<file path="src/rtl/hist_eq_pkg.sv">
// Shared definitions for the histogram equalizer: phase-controller state
// encoding, error phase codes and default scratchpad (m2) port widths.
package hist_eq_pkg;

  localparam int DEF_ADDR_W = 16;
  localparam int DEF_DATA_W = 128;

  // Sequencer states; IDLE must stay at zero so reset lands there.
  typedef enum logic [2:0] {
    ST_IDLE   = 3'd0,
    ST_HIST   = 3'd1,
    ST_CDF    = 3'd2,
    ST_MAP    = 3'd3,
    ST_FINISH = 3'd4,
    ST_ERROR  = 3'd5
  } state_e;

  // Phase codes, used both for err_phase and as the m2 mux select.
  localparam logic [1:0] ERR_NONE = 2'd0;
  localparam logic [1:0] ERR_HIST = 2'd1;
  localparam logic [1:0] ERR_CDF  = 2'd2;
  localparam logic [1:0] ERR_MAP  = 2'd3;

  // Map a state to the phase code of the stage it owns (NONE otherwise).
  function automatic logic [1:0] phase_of(input state_e s);
    logic [1:0] p;
    p = ERR_NONE;
    case (s)
      ST_HIST: p = ERR_HIST;
      ST_CDF:  p = ERR_CDF;
      ST_MAP:  p = ERR_MAP;
      default: p = ERR_NONE;
    endcase
    return p;
  endfunction

endpackage

</file>
<file path="src/rtl/hist_eq_m2_mux.sv">
// Combinational 3:1 scratchpad port mux. sel_i uses the phase codes; any
// other value (ERR_NONE) parks the port: addresses 0, data 0, write off.
module hist_eq_m2_mux
  import hist_eq_pkg::*;
#(
  parameter int ADDR_W = DEF_ADDR_W,
  parameter int DATA_W = DEF_DATA_W
) (
  input  logic [1:0]        sel_i,
  input  logic [ADDR_W-1:0] hist_read_addr_i,
  input  logic [ADDR_W-1:0] hist_write_addr_i,
  input  logic [DATA_W-1:0] hist_write_val_i,
  input  logic              hist_we_i,
  input  logic [ADDR_W-1:0] cdf_read_addr_i,
  input  logic [ADDR_W-1:0] cdf_write_addr_i,
  input  logic [DATA_W-1:0] cdf_write_val_i,
  input  logic              cdf_we_i,
  input  logic [ADDR_W-1:0] map_read_addr_i,
  input  logic [ADDR_W-1:0] map_write_addr_i,
  input  logic [DATA_W-1:0] map_write_val_i,
  input  logic              map_we_i,
  output logic [ADDR_W-1:0] read_addr_o,
  output logic [ADDR_W-1:0] write_addr_o,
  output logic [DATA_W-1:0] write_val_o,
  output logic              we_o
);

  // Route the selected stage to the scratchpad, default everything off.
  always_comb begin
    read_addr_o  = '0;
    write_addr_o = '0;
    write_val_o  = '0;
    we_o         = 1'b0;
    case (sel_i)
      ERR_HIST: begin
        read_addr_o  = hist_read_addr_i;
        write_addr_o = hist_write_addr_i;
        write_val_o  = hist_write_val_i;
        we_o         = hist_we_i;
      end
      ERR_CDF: begin
        read_addr_o  = cdf_read_addr_i;
        write_addr_o = cdf_write_addr_i;
        write_val_o  = cdf_write_val_i;
        we_o         = cdf_we_i;
      end
      ERR_MAP: begin
        read_addr_o  = map_read_addr_i;
        write_addr_o = map_write_addr_i;
        write_val_o  = map_write_val_i;
        we_o         = map_we_i;
      end
      default: ;
    endcase
  end

endmodule

</file>
<file path="src/rtl/hist_eq_sequencer.sv">
// Histogram equalizer phase controller: runs HIST -> CDF -> MAP with level
// start/done handshakes, owns the m2 scratchpad port, and provides a
// per-phase watchdog plus a saturating run cycle counter.
//
// Handshake: a stage start is high for every cycle its phase is active and
// is decoded from the registered state only. The stage done is a level; the
// sequencer samples only the active phase's done on each rising clock edge
// and, when it is high, hands off to the next phase on that same edge (no
// gap, no overlap). Dones of inactive stages are never looked at.
module hist_eq_sequencer
  import hist_eq_pkg::*;
#(
  parameter int ADDR_W  = DEF_ADDR_W,
  parameter int DATA_W  = DEF_DATA_W,
  parameter int TIMEOUT = 65535
) (
  input  logic              clock,
  input  logic              rst_n,
  input  logic              start,
  output logic              busy,
  output logic              done,
  output logic              err,
  output logic [1:0]        err_phase,
  output logic [31:0]       cycles_total,
  output logic [2:0]        dbg_state,
  output logic              hist_start,
  output logic              cdf_start,
  output logic              map_start,
  input  logic              hist_done,
  input  logic              cdf_done,
  input  logic              map_done,
  input  logic [ADDR_W-1:0] hist_m2ReadAddr,
  input  logic [ADDR_W-1:0] hist_m2WriteAddr,
  input  logic [DATA_W-1:0] hist_m2WriteVal,
  input  logic              hist_m2WE,
  input  logic [ADDR_W-1:0] cdf_m2ReadAddr,
  input  logic [ADDR_W-1:0] cdf_m2WriteAddr,
  input  logic [DATA_W-1:0] cdf_m2WriteVal,
  input  logic              cdf_m2WE,
  input  logic [ADDR_W-1:0] map_m2ReadAddr,
  input  logic [ADDR_W-1:0] map_m2WriteAddr,
  input  logic [DATA_W-1:0] map_m2WriteVal,
  input  logic              map_m2WE,
  output logic [ADDR_W-1:0] m2ReadAddr,
  output logic [ADDR_W-1:0] m2WriteAddr,
  output logic [DATA_W-1:0] m2WriteVal,
  output logic              m2WE,
  input  logic [DATA_W-1:0] m2ReadVal_in,
  output logic [DATA_W-1:0] m2ReadVal
);

  // The watchdog trips on the edge that would complete the TIMEOUT-th
  // cycle of a phase whose done is still low.
  localparam logic [16:0] WD_LIMIT = 17'(TIMEOUT - 1);

  state_e      state_q, state_d;
  logic [16:0] wd_q, wd_d;
  logic [31:0] cnt_q, cnt_d;
  logic [31:0] total_q, total_d;
  logic        err_q, err_d;
  logic [1:0]  err_phase_q, err_phase_d;
  logic        phase_done;
  logic        in_phase;

  // State, watchdog, counters and error flags; all clear asynchronously.
  always_ff @(posedge clock or negedge rst_n) begin
    if (!rst_n) begin
      state_q     <= ST_IDLE;
      wd_q        <= '0;
      cnt_q       <= '0;
      total_q     <= '0;
      err_q       <= 1'b0;
      err_phase_q <= ERR_NONE;
    end else begin
      state_q     <= state_d;
      wd_q        <= wd_d;
      cnt_q       <= cnt_d;
      total_q     <= total_d;
      err_q       <= err_d;
      err_phase_q <= err_phase_d;
    end
  end

  // Next-state logic: phase sequencing, watchdog and run bookkeeping.
  always_comb begin
    state_d     = state_q;
    wd_d        = wd_q;
    cnt_d       = cnt_q;
    total_d     = total_q;
    err_d       = err_q;
    err_phase_d = err_phase_q;
    phase_done  = 1'b0;
    in_phase    = 1'b0;

    case (state_q)
      ST_HIST: begin phase_done = hist_done; in_phase = 1'b1; end
      ST_CDF:  begin phase_done = cdf_done;  in_phase = 1'b1; end
      ST_MAP:  begin phase_done = map_done;  in_phase = 1'b1; end
      default: ;
    endcase

    case (state_q)
      ST_IDLE, ST_ERROR: begin
        if (start) begin
          state_d     = ST_HIST;
          err_d       = 1'b0;
          err_phase_d = ERR_NONE;
          cnt_d       = '0;
          wd_d        = '0;
        end
      end
      ST_HIST, ST_CDF, ST_MAP: begin
        if (in_phase && cnt_q != 32'hFFFF_FFFF) begin
          cnt_d = cnt_q + 32'd1;
        end
        if (phase_done) begin
          wd_d = '0;
          case (state_q)
            ST_HIST: state_d = ST_CDF;
            ST_CDF:  state_d = ST_MAP;
            default: state_d = ST_FINISH;
          endcase
        end else if (wd_q >= WD_LIMIT) begin
          state_d     = ST_ERROR;
          err_d       = 1'b1;
          err_phase_d = phase_of(state_q);
          wd_d        = '0;
        end else begin
          wd_d = wd_q + 17'd1;
        end
      end
      ST_FINISH: begin
        total_d = cnt_q;
        state_d = ST_IDLE;
      end
      default: state_d = ST_IDLE;
    endcase
  end

  // Status and stage starts decode straight from the registered state.
  always_comb begin
    busy         = (state_q == ST_HIST) || (state_q == ST_CDF) || (state_q == ST_MAP);
    done         = (state_q == ST_FINISH);
    hist_start   = (state_q == ST_HIST);
    cdf_start    = (state_q == ST_CDF);
    map_start    = (state_q == ST_MAP);
    err          = err_q;
    err_phase    = err_phase_q;
    cycles_total = total_q;
    dbg_state    = state_q;
    m2ReadVal    = m2ReadVal_in;
  end

  hist_eq_m2_mux #(
    .ADDR_W(ADDR_W),
    .DATA_W(DATA_W)
  ) u_m2_mux (
    .sel_i            (phase_of(state_q)),
    .hist_read_addr_i (hist_m2ReadAddr),
    .hist_write_addr_i(hist_m2WriteAddr),
    .hist_write_val_i (hist_m2WriteVal),
    .hist_we_i        (hist_m2WE),
    .cdf_read_addr_i  (cdf_m2ReadAddr),
    .cdf_write_addr_i (cdf_m2WriteAddr),
    .cdf_write_val_i  (cdf_m2WriteVal),
    .cdf_we_i         (cdf_m2WE),
    .map_read_addr_i  (map_m2ReadAddr),
    .map_write_addr_i (map_m2WriteAddr),
    .map_write_val_i  (map_m2WriteVal),
    .map_we_i         (map_m2WE),
    .read_addr_o      (m2ReadAddr),
    .write_addr_o     (m2WriteAddr),
    .write_val_o      (m2WriteVal),
    .we_o             (m2WE)
  );

endmodule

</file>
<file path="config.mk">
export PLATFORM = ihp-sg13g2
export DESIGN_NAME = hist_eq_sequencer
export DESIGN_NICKNAME = d
export VERILOG_FILES = /design/src/rtl/hist_eq_pkg.sv /design/src/rtl/hist_eq_m2_mux.sv /design/src/rtl/hist_eq_sequencer.sv
export SDC_FILE = /design/constraint.sdc
export NUM_CORES = 1
export LEC_CHECK = 0
export BUFFER_PORTS_ARGS = -buffer_cell sg13g2_buf_2
export CORE_AREA = 18 18 310 313
export DETAILED_ROUTE_END_ITERATION = 10
export DIE_AREA = 0 0 328 331
export GPL_TIMING_DRIVEN = 1
export PLACE_DENSITY = 0.53
export SETUP_SLACK_MARGIN = 0.02
export SKIP_LAST_GASP = 1
export SLEW_MARGIN = 20
export SYNTH_ARGS = -nofsm -noshare
export SYNTH_HDL_FRONTEND = slang
export SYNTH_SLANG_ARGS = --single-unit
</file>
<file path="constraint.sdc">
create_clock -name clock -period 1.4 [get_ports clock]
set_input_delay 0.28 -clock clock [delete_from_list [all_inputs] [get_ports clock]]
set_output_delay 0.28 -clock clock [all_outputs]
set_load 0.03 [all_outputs]
</file>
==> results of run 1 <==
[metal layers]
layer | part of all wire, % | vias up
Metal1 | - | 5558
Metal2 | 49 | 5719
Metal3 | 46 | 478
Metal4 | 4.5 | 32
Metal5 | 0.23 | -
[power by group through the flow]
stage          combinational (mW)  sequential [mW]  clock [mW]
2_1_floorplan                7.21             4.24           0
3_3_place_gp                 11.9             4.08           0
3_5_place_dp                 12.0             4.09           0
4_1_cts                      13.6             4.07        2.61
5_1_grt                      15.5             4.11        2.71
6_report                     14.7             4.07        2.57
[stage by stage]
step	setup TNS [ns]	instance area, µm²
2_1_floorplan	-1.43	16300
3_3_place_gp	-0.0671	23000
3_5_place_dp	-0.318	23000
4_1_cts	-11.21	25300
5_1_grt	-22.64	26200
6_report	-5.61	26200
[cell families after synthesis]
kind of cell    after synthesis
xor+xnor                      5
simple gates                348
buf+inv                     278
compound gates              255
mux                         200
flops                        86
[worst max-delay path, cell delays in order (launching register included)]
cell	delay, ns
dfrbpq_2	0.20
buf_8	0.11
buf_8	0.10
buf_8	0.09
buf_8	0.09
mux2_1	0.16
a22oi_1	0.11
nor2_2	0.06
buf_4	0.10
[final cells by class]
class | count | share of cell area, %
repair buffers | 939 | 42.0
inverters | 37 | 0.789
clock buffers | 17 | 2.94
flip-flops and latches | 86 | 16.1
diodes | 6 | 0.125
clock inverters | 10 | 0.208
multi-input cells | 808 | 37.8
[flip-flops by register name, indices dropped and copies added (netlist names)]
name,flops
cycles_total,32
cnt_q,32
err,1
err_phase,2
dbg_state,3
wd_q,16
[final timing paths]
path,startpoint,end,depth (start not counted)
min in group clock,hist_done,dbg_state[1],3
min reg2reg,cycles_total[12],cycles_total[12],2
max in group asynchronous,rst_n,cnt_q[1],3
max,dbg_state[1],m2WriteVal[117],8
max reg2reg,dbg_state[1],cnt_q[29],12
min,rst_n,cycles_total[28],1
[timing repair]
item	in CTS	in global routing
setup buffers	9	15
gates resized for setup	229	111
endpoints found under the setup margin	163	217
pin swaps	62	65
[layout by cell type, fill, tap and decap left out, drive strengths merged, types with 7 or more instances in the layout]
cell type / count
a22oi: 174
nand2: 57
or2: 7
nand4: 22
and2: 15
or3: 7
o21ai: 46
a21oi: 28
buf: 956
nor3: 10
inv: 47
dfrbpq: 86
nand3: 18
and4: 8
nor2: 183
mux2: 200
==> flow_metrics.py, run 1 <==
metrics = {
    "layout": {
        "utilization_pct": 30.9,
        "seqCellArea_um2": 4220,
        "final_cells": 1903,
        "fillers": 5688,
        "final_net_count": 2506,
        "drive_above_1_share_pct": 54.7,
        "area_growth_pct": 67.6,
        "multiInputGateArea_um2": 9920,
    },
    "timing": {
        "fin_ws_ns": -0.105,
        "max_slew_margin_pct": 90.6,
        "period_minus_slack_ns": 1.51,
        "drv_fanout": 1,
        "clock.fmax_ghz": 0.664,
        "rsz0062_at_grt": "true",
        "slew_violations": 0,
        "holdWs_ns": 0.268,
        "setup_viol": 141,
        "min_period_over_period_pct": 108,
        "worst_slew_pin_slew_ns": 0.235,
        "report.final.hold_viol_count": 0,
        "fin_skew_ns": 0.0137,
    },
    "synth": {
        "yosysTopAreaCellShare_pct": 26.9,
        "netlist-cell-type-count": 33,
        "synth.most_common_cell": "buf_1",
        "synthTopCellsByCount": "buf_1, mux2_1, nor2_1",
        "synth_area_um2": 15600,
        "yosys_warnings": 1,
        "syn-instance-count": 1172,
        "yosys-top-cells-area": "dfrbpq_1, mux2_1, a22oi_1",
        "syn_area_per_cell_um2": 13.3,
        "ys_ff_latch": 86,
        "synth_compound_area_share_pct": 17.0,
        "synthFlopType": "dfrbpq_1",
        "seq_area_frac_synth_pct": 26.9,
        "yosys-mux-area-fraction_pct": 23.2,
        "synth_xor_xnor_area_share_pct": 0.464,
        "synthSimpleGateAreaFrac_pct": 18.7,
        "synth_top_area_cell": "dfrbpq_1",
        "synth_nets": 1789,
        "synth_comb_area_leader": "multiplexers",
    },
    "setup_path": {
        "start_kind": "register",
        "cp.arrival_ns": 1.23,
        "critical_path_class": "register to output port",
        "reg2reg_slack_ns": 0.02,
        "cp-end-kind": "output port",
        "critPathMaxFanout": 8,
        "worstPathRequired_ns": 1.12,
    },
    "die": {
        "die_area_um2": 109000,
        "placementRows": 77,
        "design.core.area_um2": 84800,
        "die_width_um": 328,
        "ios": 949,
        "die_h_um": 331,
        "start_util_pct": 18.4,
        "well_tap_count": 0,
    },
    "min_path": {
        "min_path_type": "primary input to async pin",
    },
    "placement": {
        "dp_hpwl_um": 84400,
        "place_inst": 1848,
        "numPortBuffers": 692,
        "dp_slack_ns": -0.0501,
        "globalplace.congestion": 0.675,
    },
    "global_routing": {
        "grt_max_degree": 17,
        "gr-usage-metal3_pct": 17.9,
        "grt_pass1_vias": 12200,
        "track_usage_pct": 10.8,
        "gr-usage-metal2_pct": 25.4,
        "grt_overflow_total": 0,
        "top_usage_layer": "Metal2",
        "metal4_usage_pct": 0.719,
        "antenna_found_initial": 24,
        "grt_pass1_wl_um": 121000,
    },
    "cts": {
        "cts_max_path_buffers": 2,
        "cts_tree": "done",
        "hold_buffers": 0,
        "cts.htree.levels": 4,
        "root_buffer": "buf_16",
        "clk-insertion-delay-late_ns": 0.22,
        "clock_sinks": 86,
        "clk_pin_slew_ns": 0.02,
        "cts_buffers": 17,
    },
    "status": {
        "outcome": "complete, but fails checks",
        "failed_checks": "max-fanout violations, negative setup slack",
    },
    "power_and_ir_drop": {
        "power_mw": 21.4,
        "p_int_mw": 12.7,
        "seqPwrFrac_pct": 19.0,
        "clock_power_share_pct": 12.0,
        "peakVddDrop_mv": 7.45,
        "pwr-share-comb_pct": 68.9,
        "swShare_pct": 40.4,
        "switchingPower_mw": 8.64,
        "power_density_nw_per_um2": 816,
        "leakagePower_nw": 3900,
    },
    "detailed_routing": {
        "wl_per_cell_um": 49.5,
        "wl_metal2_um": 46300,
        "vias": 11800,
        "via_per_inst": 6.19,
        "dr_wl_metal3_um": 43400,
        "drc": 0,
        "drt_iter0_drc": 885,
        "dr.pass1.iters": 5,
        "wl_metal4_um": 4260,
        "ant_nets": 0,
        "drt_wl_total_um": 94200,
    },
    "job": {
        "drv_cap": 0,
    },
}
Power figures use the tool's default switching activity.
==> inputs of run 2 (changes only) <==
==> constraint.sdc (replaced) <==
create_clock -name clock -period 1.4 [get_ports clock]
set_input_delay 0.21 -clock clock [delete_from_list [all_inputs] [get_ports clock]]
set_output_delay 0.21 -clock clock [all_outputs]
set_load 0.03 [all_outputs]
==> flow_metrics.py, run 2 (synthesis gave the netlist of run 1 again) <==
metrics = {
    "power_and_ir_drop": {
        "swShare_pct": 39.3,
        "peakVddDrop_mv": 13.0,
        "p_int_mw": 13.8,
        "power_density_nw_per_um2": 826,
        "switchingPower_mw": 8.93,
        "power_mw": 22.7,
        "pwr-share-comb_pct": 70.8,
        "seqPwrFrac_pct": 17.9,
        "leakagePower_nw": 3870,
        "clock_power_share_pct": 11.3,
    },
    "cts": {
        "clk_pin_slew_ns": 0.03,
        "cts_tree": "done",
        "hold_buffers": 0,
        "clock_sinks": 86,
        "cts_buffers": 17,
        "root_buffer": "buf_16",
        "clk-insertion-delay-late_ns": 0.22,
        "cts_max_path_buffers": 2,
        "cts.htree.levels": 4,
    },
    "layout": {
        "area_growth_pct": 76.0,
        "final_cell_mix": "buf_2, mux2_1, buf_8",
        "finalInstanceArea_um2": 27500,
        "mostFrequentLayoutCell": "buf_2",
        "final_cells": 1934,
        "final_net_count": 2541,
        "fillers": 5577,
        "drive_above_1_share_pct": 53.8,
    },
    "timing": {
        "min_period_over_period_pct": 108,
        "period_minus_slack_ns": 1.51,
        "report.final.hold_viol_count": 0,
        "fin_ws_ns": -0.106,
        "worst_slew_pin_slew_ns": 0.270,
        "drv_fanout": 1,
        "max_slew_margin_pct": 89.3,
        "rsz0062_at_grt": "true",
        "fin_skew_ns": 0.0159,
        "setup_viol": 113,
        "clock.fmax_ghz": 0.664,
        "slew_violations": 0,
    },
    "detailed_routing": {
        "drt_iter0_drc": 1042,
        "vias": 12000,
        "via_per_inst": 6.20,
        "drc": 0,
        "dr.pass1.iters": 7,
        "wl_per_cell_um": 49.9,
        "drt_wl_total_um": 96600,
        "ant_nets": 0,
    },
    "die": {
        "die_area_um2": 109000,
        "die_width_um": 328,
        "die_h_um": 331,
        "placementRows": 77,
        "ios": 949,
        "well_tap_count": 0,
        "design.core.area_um2": 84800,
        "start_util_pct": 18.4,
    },
    "placement": {
        "numPortBuffers": 692,
        "place_inst": 1887,
        "placed_area_um2": 23400,
        "globalplace.congestion": 0.688,
        "dp_hpwl_um": 86700,
    },
    "job": {
        "drv_cap": 0,
    },
    "setup_path": {
        "critPathMaxFanout": 8,
        "worstPathRequired_ns": 1.19,
        "cp.arrival_ns": 1.30,
        "crit_slowest_cell": "dfrbpq_2",
        "crit_path_max_incr_delay_ns": 0.19,
        "cp_top_family": "buffers and inverters",
        "critical_path_class": "register to output port",
        "start_kind": "register",
        "path_cells": "buf_8, buf_4, buf_16, buf_16, mux2_1, a22oi_1, nor2_2, buf_8",
        "worst-path-buf-inv": 5,
        "cp-end-kind": "output port",
    },
    "global_routing": {
        "antenna_found_initial": 15,
        "grt_max_degree": 17,
        "grt_pass1_wl_um": 124000,
        "track_usage_pct": 11.1,
        "grt_pass1_vias": 12300,
        "grt_overflow_total": 0,
    },
    "status": {
        "failed_checks": "max-fanout violations, negative setup slack",
        "outcome": "complete, but fails checks",
    },
    "min_path": {
        "min_path_type": "primary input to async pin",
    },
}
run 2: changes by cell type in the layout (fill, tap and decap cells not counted), sizes merged:
cell       before  now
antennanp       6    2
buf           956  991
run 2: power groups by stage:
stage	Clock [mW]	Sequential (mW)	Combinational, mW
finish	2.58	4.06	16.1
global route	2.72	4.10	16.9
CTS	2.62	4.06	15.6
detailed placement	0	4.08	12.4
global placement	0	4.07	12.3
floorplan	0	4.24	7.15
run 2: path summary, 6_finish.rpt:
check,start,to,slack [ns],cells after the start
worst max-delay path,dbg_state[1],m2WriteVal[28],-0.11,8
worst min-delay path,rst_n,cnt_q[29],0.21,1
worst max register to register,dbg_state[1],cnt_q[0],0.07,8
worst min register to register,wd_q[15],wd_q[15],0.28,2
max in group asynchronous,rst_n,cnt_q[2],0.51,4
min in group clock,hist_done,dbg_state[1],0.21,3
run 2: what timing repair did:
action | in CTS | in global routing
gates resized for setup | 370 | 37
setup buffers | 11 | 10
setup endpoints to repair | 164 | 198
pin swaps | 102 | 55
run 2: through the flow:
| stage | util [%] | worst slack, ns | hold slack [ns] | setup TNS [ns] |
|---|---|---|---|---|
| 2_1_floorplan | - | 0.0149 | 0.260 | 0 |
| 3_3_place_gp | 27.6 | 0.00763 | 0.273 | 0 |
| 3_5_place_dp | 27.6 | -0.307 | 0.279 | -4.42 |
| 5_1_grt | 32.5 | -0.138 | 0.167 | -14.46 |
| 6_report | 32.5 | -0.106 | 0.211 | -3.77 |
| 4_1_cts | 32.0 | -0.0974 | 0.173 | -6.76 |
run 2: cell type report:
| type | count | area (µm²) | area share [%] |
|---|---|---|---|
| clock inverters | 10 | 54.4 | 0.198 |
| multi-input cells | 808 | 9880 | 35.9 |
| flip-flops and latches | 86 | 4220 | 15.3 |
| repair buffers | 974 | 12400 | 45.0 |
| clock buffers | 17 | 771 | 2.80 |
| diodes | 2 | 10.9 | 0.0395 |
| inverters | 37 | 205 | 0.745 |
run 2: metal layers:
metal	share of wire, %	vias to the layer above	GRT usage (%)	wire (µm)
Metal1	-	5635	-	-
Metal2	49	5782	26.1	47100
Metal4	5.0	42	0.858	4800
Metal3	46	537	18.4	44400
Metal5	0.38	-	0.0126	366
==> inputs of run 3 (changes only) <==
- MAX_ROUTING_LAYER: unset -> Metal4
- clock period: 1.4 -> 1.9 ns (I/O delays scaled with it)
==> flow_metrics.py, run 3 (synthesis gave the netlist of run 1 again) <==
metrics = {
    "power_and_ir_drop": {
        "clock_power_share_pct": 14.5,
        "power_density_nw_per_um2": 577,
        "switchingPower_mw": 5.77,
        "peakVddDrop_mv": 15.0,
        "pwr-share-comb_pct": 62.4,
        "leakagePower_nw": 4000,
        "swShare_pct": 43.9,
        "seqPwrFrac_pct": 23.0,
        "p_int_mw": 7.36,
    },
    "layout": {
        "final_cells": 1858,
        "final_cell_mix": "buf_2, mux2_1, nor2_1",
        "utilization_pct": 26.9,
        "fillers": 5987,
        "mostFrequentLayoutCell": "buf_2",
        "final_net_count": 2459,
        "area_growth_pct": 45.7,
        "multiInputGateArea_um2": 9290,
        "drive_above_1_share_pct": 42.7,
        "seqCellArea_um2": 4210,
    },
    "detailed_routing": {
        "via_per_inst": 6.40,
        "drt_wl_total_um": 95500,
        "dr.pass1.iters": 5,
        "maxUsedRoutingLayer": "Metal4",
        "wl_metal2_um": 45100,
        "drt_iter0_drc": 942,
        "wl_per_cell_um": 51.4,
        "vias": 11900,
        "wl_metal4_um": 5500,
        "drc": 0,
        "ant_nets": 0,
        "dr_wl_metal3_um": 44900,
    },
    "placement": {
        "place_inst": 1823,
        "dp_slack_ns": 0.288,
        "dp_hpwl_um": 87300,
        "numPortBuffers": 692,
        "globalplace.congestion": 0.832,
    },
    "timing": {
        "min_period_over_period_pct": 92.2,
        "report.final.hold_viol_count": 0,
        "fin_ws_ns": 0.148,
        "rsz0062_at_grt": "false",
        "worst_slew_pin_slew_ns": 0.315,
        "drv_fanout": 1,
        "setup_viol": 0,
        "clock.fmax_ghz": 0.571,
        "fin_skew_ns": 0.00602,
        "max_slew_margin_pct": 87.4,
        "slew_violations": 0,
        "setup-tns-final_ns": 0,
        "holdWs_ns": 0.281,
        "period_minus_slack_ns": 1.75,
    },
    "setup_path": {
        "critPathMaxFanout": 8,
        "crit_path_max_incr_delay_ns": 0.20,
        "start_kind": "register",
        "path_cells": "nor2b_2, buf_4, buf_4, buf_8, buf_1, a22oi_1, nor2_1, buf_2",
        "crit_path_frequent_cell": "buf_4",
        "crit_slowest_cell": "dfrbpq_1",
        "worstPathRequired_ns": 1.62,
        "cp.arrival_ns": 1.47,
        "cp-end-kind": "output port",
        "critical_path_class": "register to output port",
    },
    "min_path": {
        "min_path_type": "primary input to async pin",
    },
    "die": {
        "well_tap_count": 0,
        "ios": 949,
        "die_area_um2": 109000,
        "start_util_pct": 18.4,
        "die_h_um": 331,
        "design.core.area_um2": 84800,
        "die_width_um": 328,
        "placementRows": 77,
    },
    "global_routing": {
        "grt_pass1_vias": 12100,
        "grt_overflow_total": 0,
        "track_usage_pct": 15.3,
        "antenna_found_initial": 13,
        "grt_pass1_wl_um": 125000,
        "grt_max_degree": 17,
    },
    "cts": {
        "root_buffer": "buf_16",
        "cts_setup_buffers": 0,
        "clk_pin_slew_ns": 0.03,
        "cts_max_path_buffers": 2,
        "clk-insertion-delay-late_ns": 0.21,
        "cts.htree.levels": 4,
        "cts_tree": "done",
        "cts_buffers": 17,
        "clock_sinks": 86,
    },
    "job": {
        "drv_cap": 0,
    },
    "status": {
        "failed_checks": "max-fanout violations",
        "outcome": "complete, but fails checks",
    },
}
-- run 3: area by class of cell --
class,count,area share [%]
inverter,37,0.892
antenna,8,0.191
clock buffer,17,3.38
clock inverter,10,0.239
sequential,86,18.5
multi-input combinational,808,40.8
timing repair buffer,892,36.0
-- run 3: final timing paths --
check,cells after the start,slack (ns),start,to
hold / removal,1,0.28,rst_n,cycles_total[23]
min in group clock,2,0.28,cycles_total[13],cycles_total[13]
hold reg to reg,2,0.28,cycles_total[13],cycles_total[13]
setup / recovery,8,0.15,dbg_state[1],m2WriteVal[21]
setup reg to reg,7,0.39,cnt_q[9],cnt_q[26]
max in group asynchronous,3,1.02,rst_n,wd_q[3]
-- run 3: worst max-delay path: cells and delay by family, from the launching register on --
family	cells	cell delay, ns
AOI/OAI and AO/OA	1	0.14
buffers and inverters	5	0.68
DFF	1	0.20
and+or+nand+nor	2	0.23
-- run 3: routing by layer --
| layer | track usage, % | vias to the layer above |
|---|---|---|
| Metal1 | - | 5459 |
| Metal2 | 25.9 | 5841 |
| Metal3 | 18.5 | 589 |
| Metal4 | 0.727 | 0 |
| Metal5 | - | - |
-- run 3: power groups by stage --
stage / registers [mW] / logic [mW] / clock network [mW]
global placement: 3.05 / 8.09 / 0
CTS: 3.04 / 8.16 / 1.94
finish: 3.03 / 8.21 / 1.91
floorplan: 3.12 / 4.85 / 0
global route: 3.07 / 8.75 / 2.01
detailed placement: 3.05 / 8.14 / 0
-- run 3: per-stage QoR --
stage	total power, mW	cell area, µm²
final	13.1	22800
after global routing	13.8	22800
after CTS	13.1	22700
after detailed placement	11.2	21900
after global placement	11.1	21900
after floorplan	7.98	15600
-- run 3: timing repair --
item,in CTS,in global routing
setup endpoints to repair,0,8
hold buffers,0,0
endpoints found under the hold margin,0,0
resized for setup,0,1
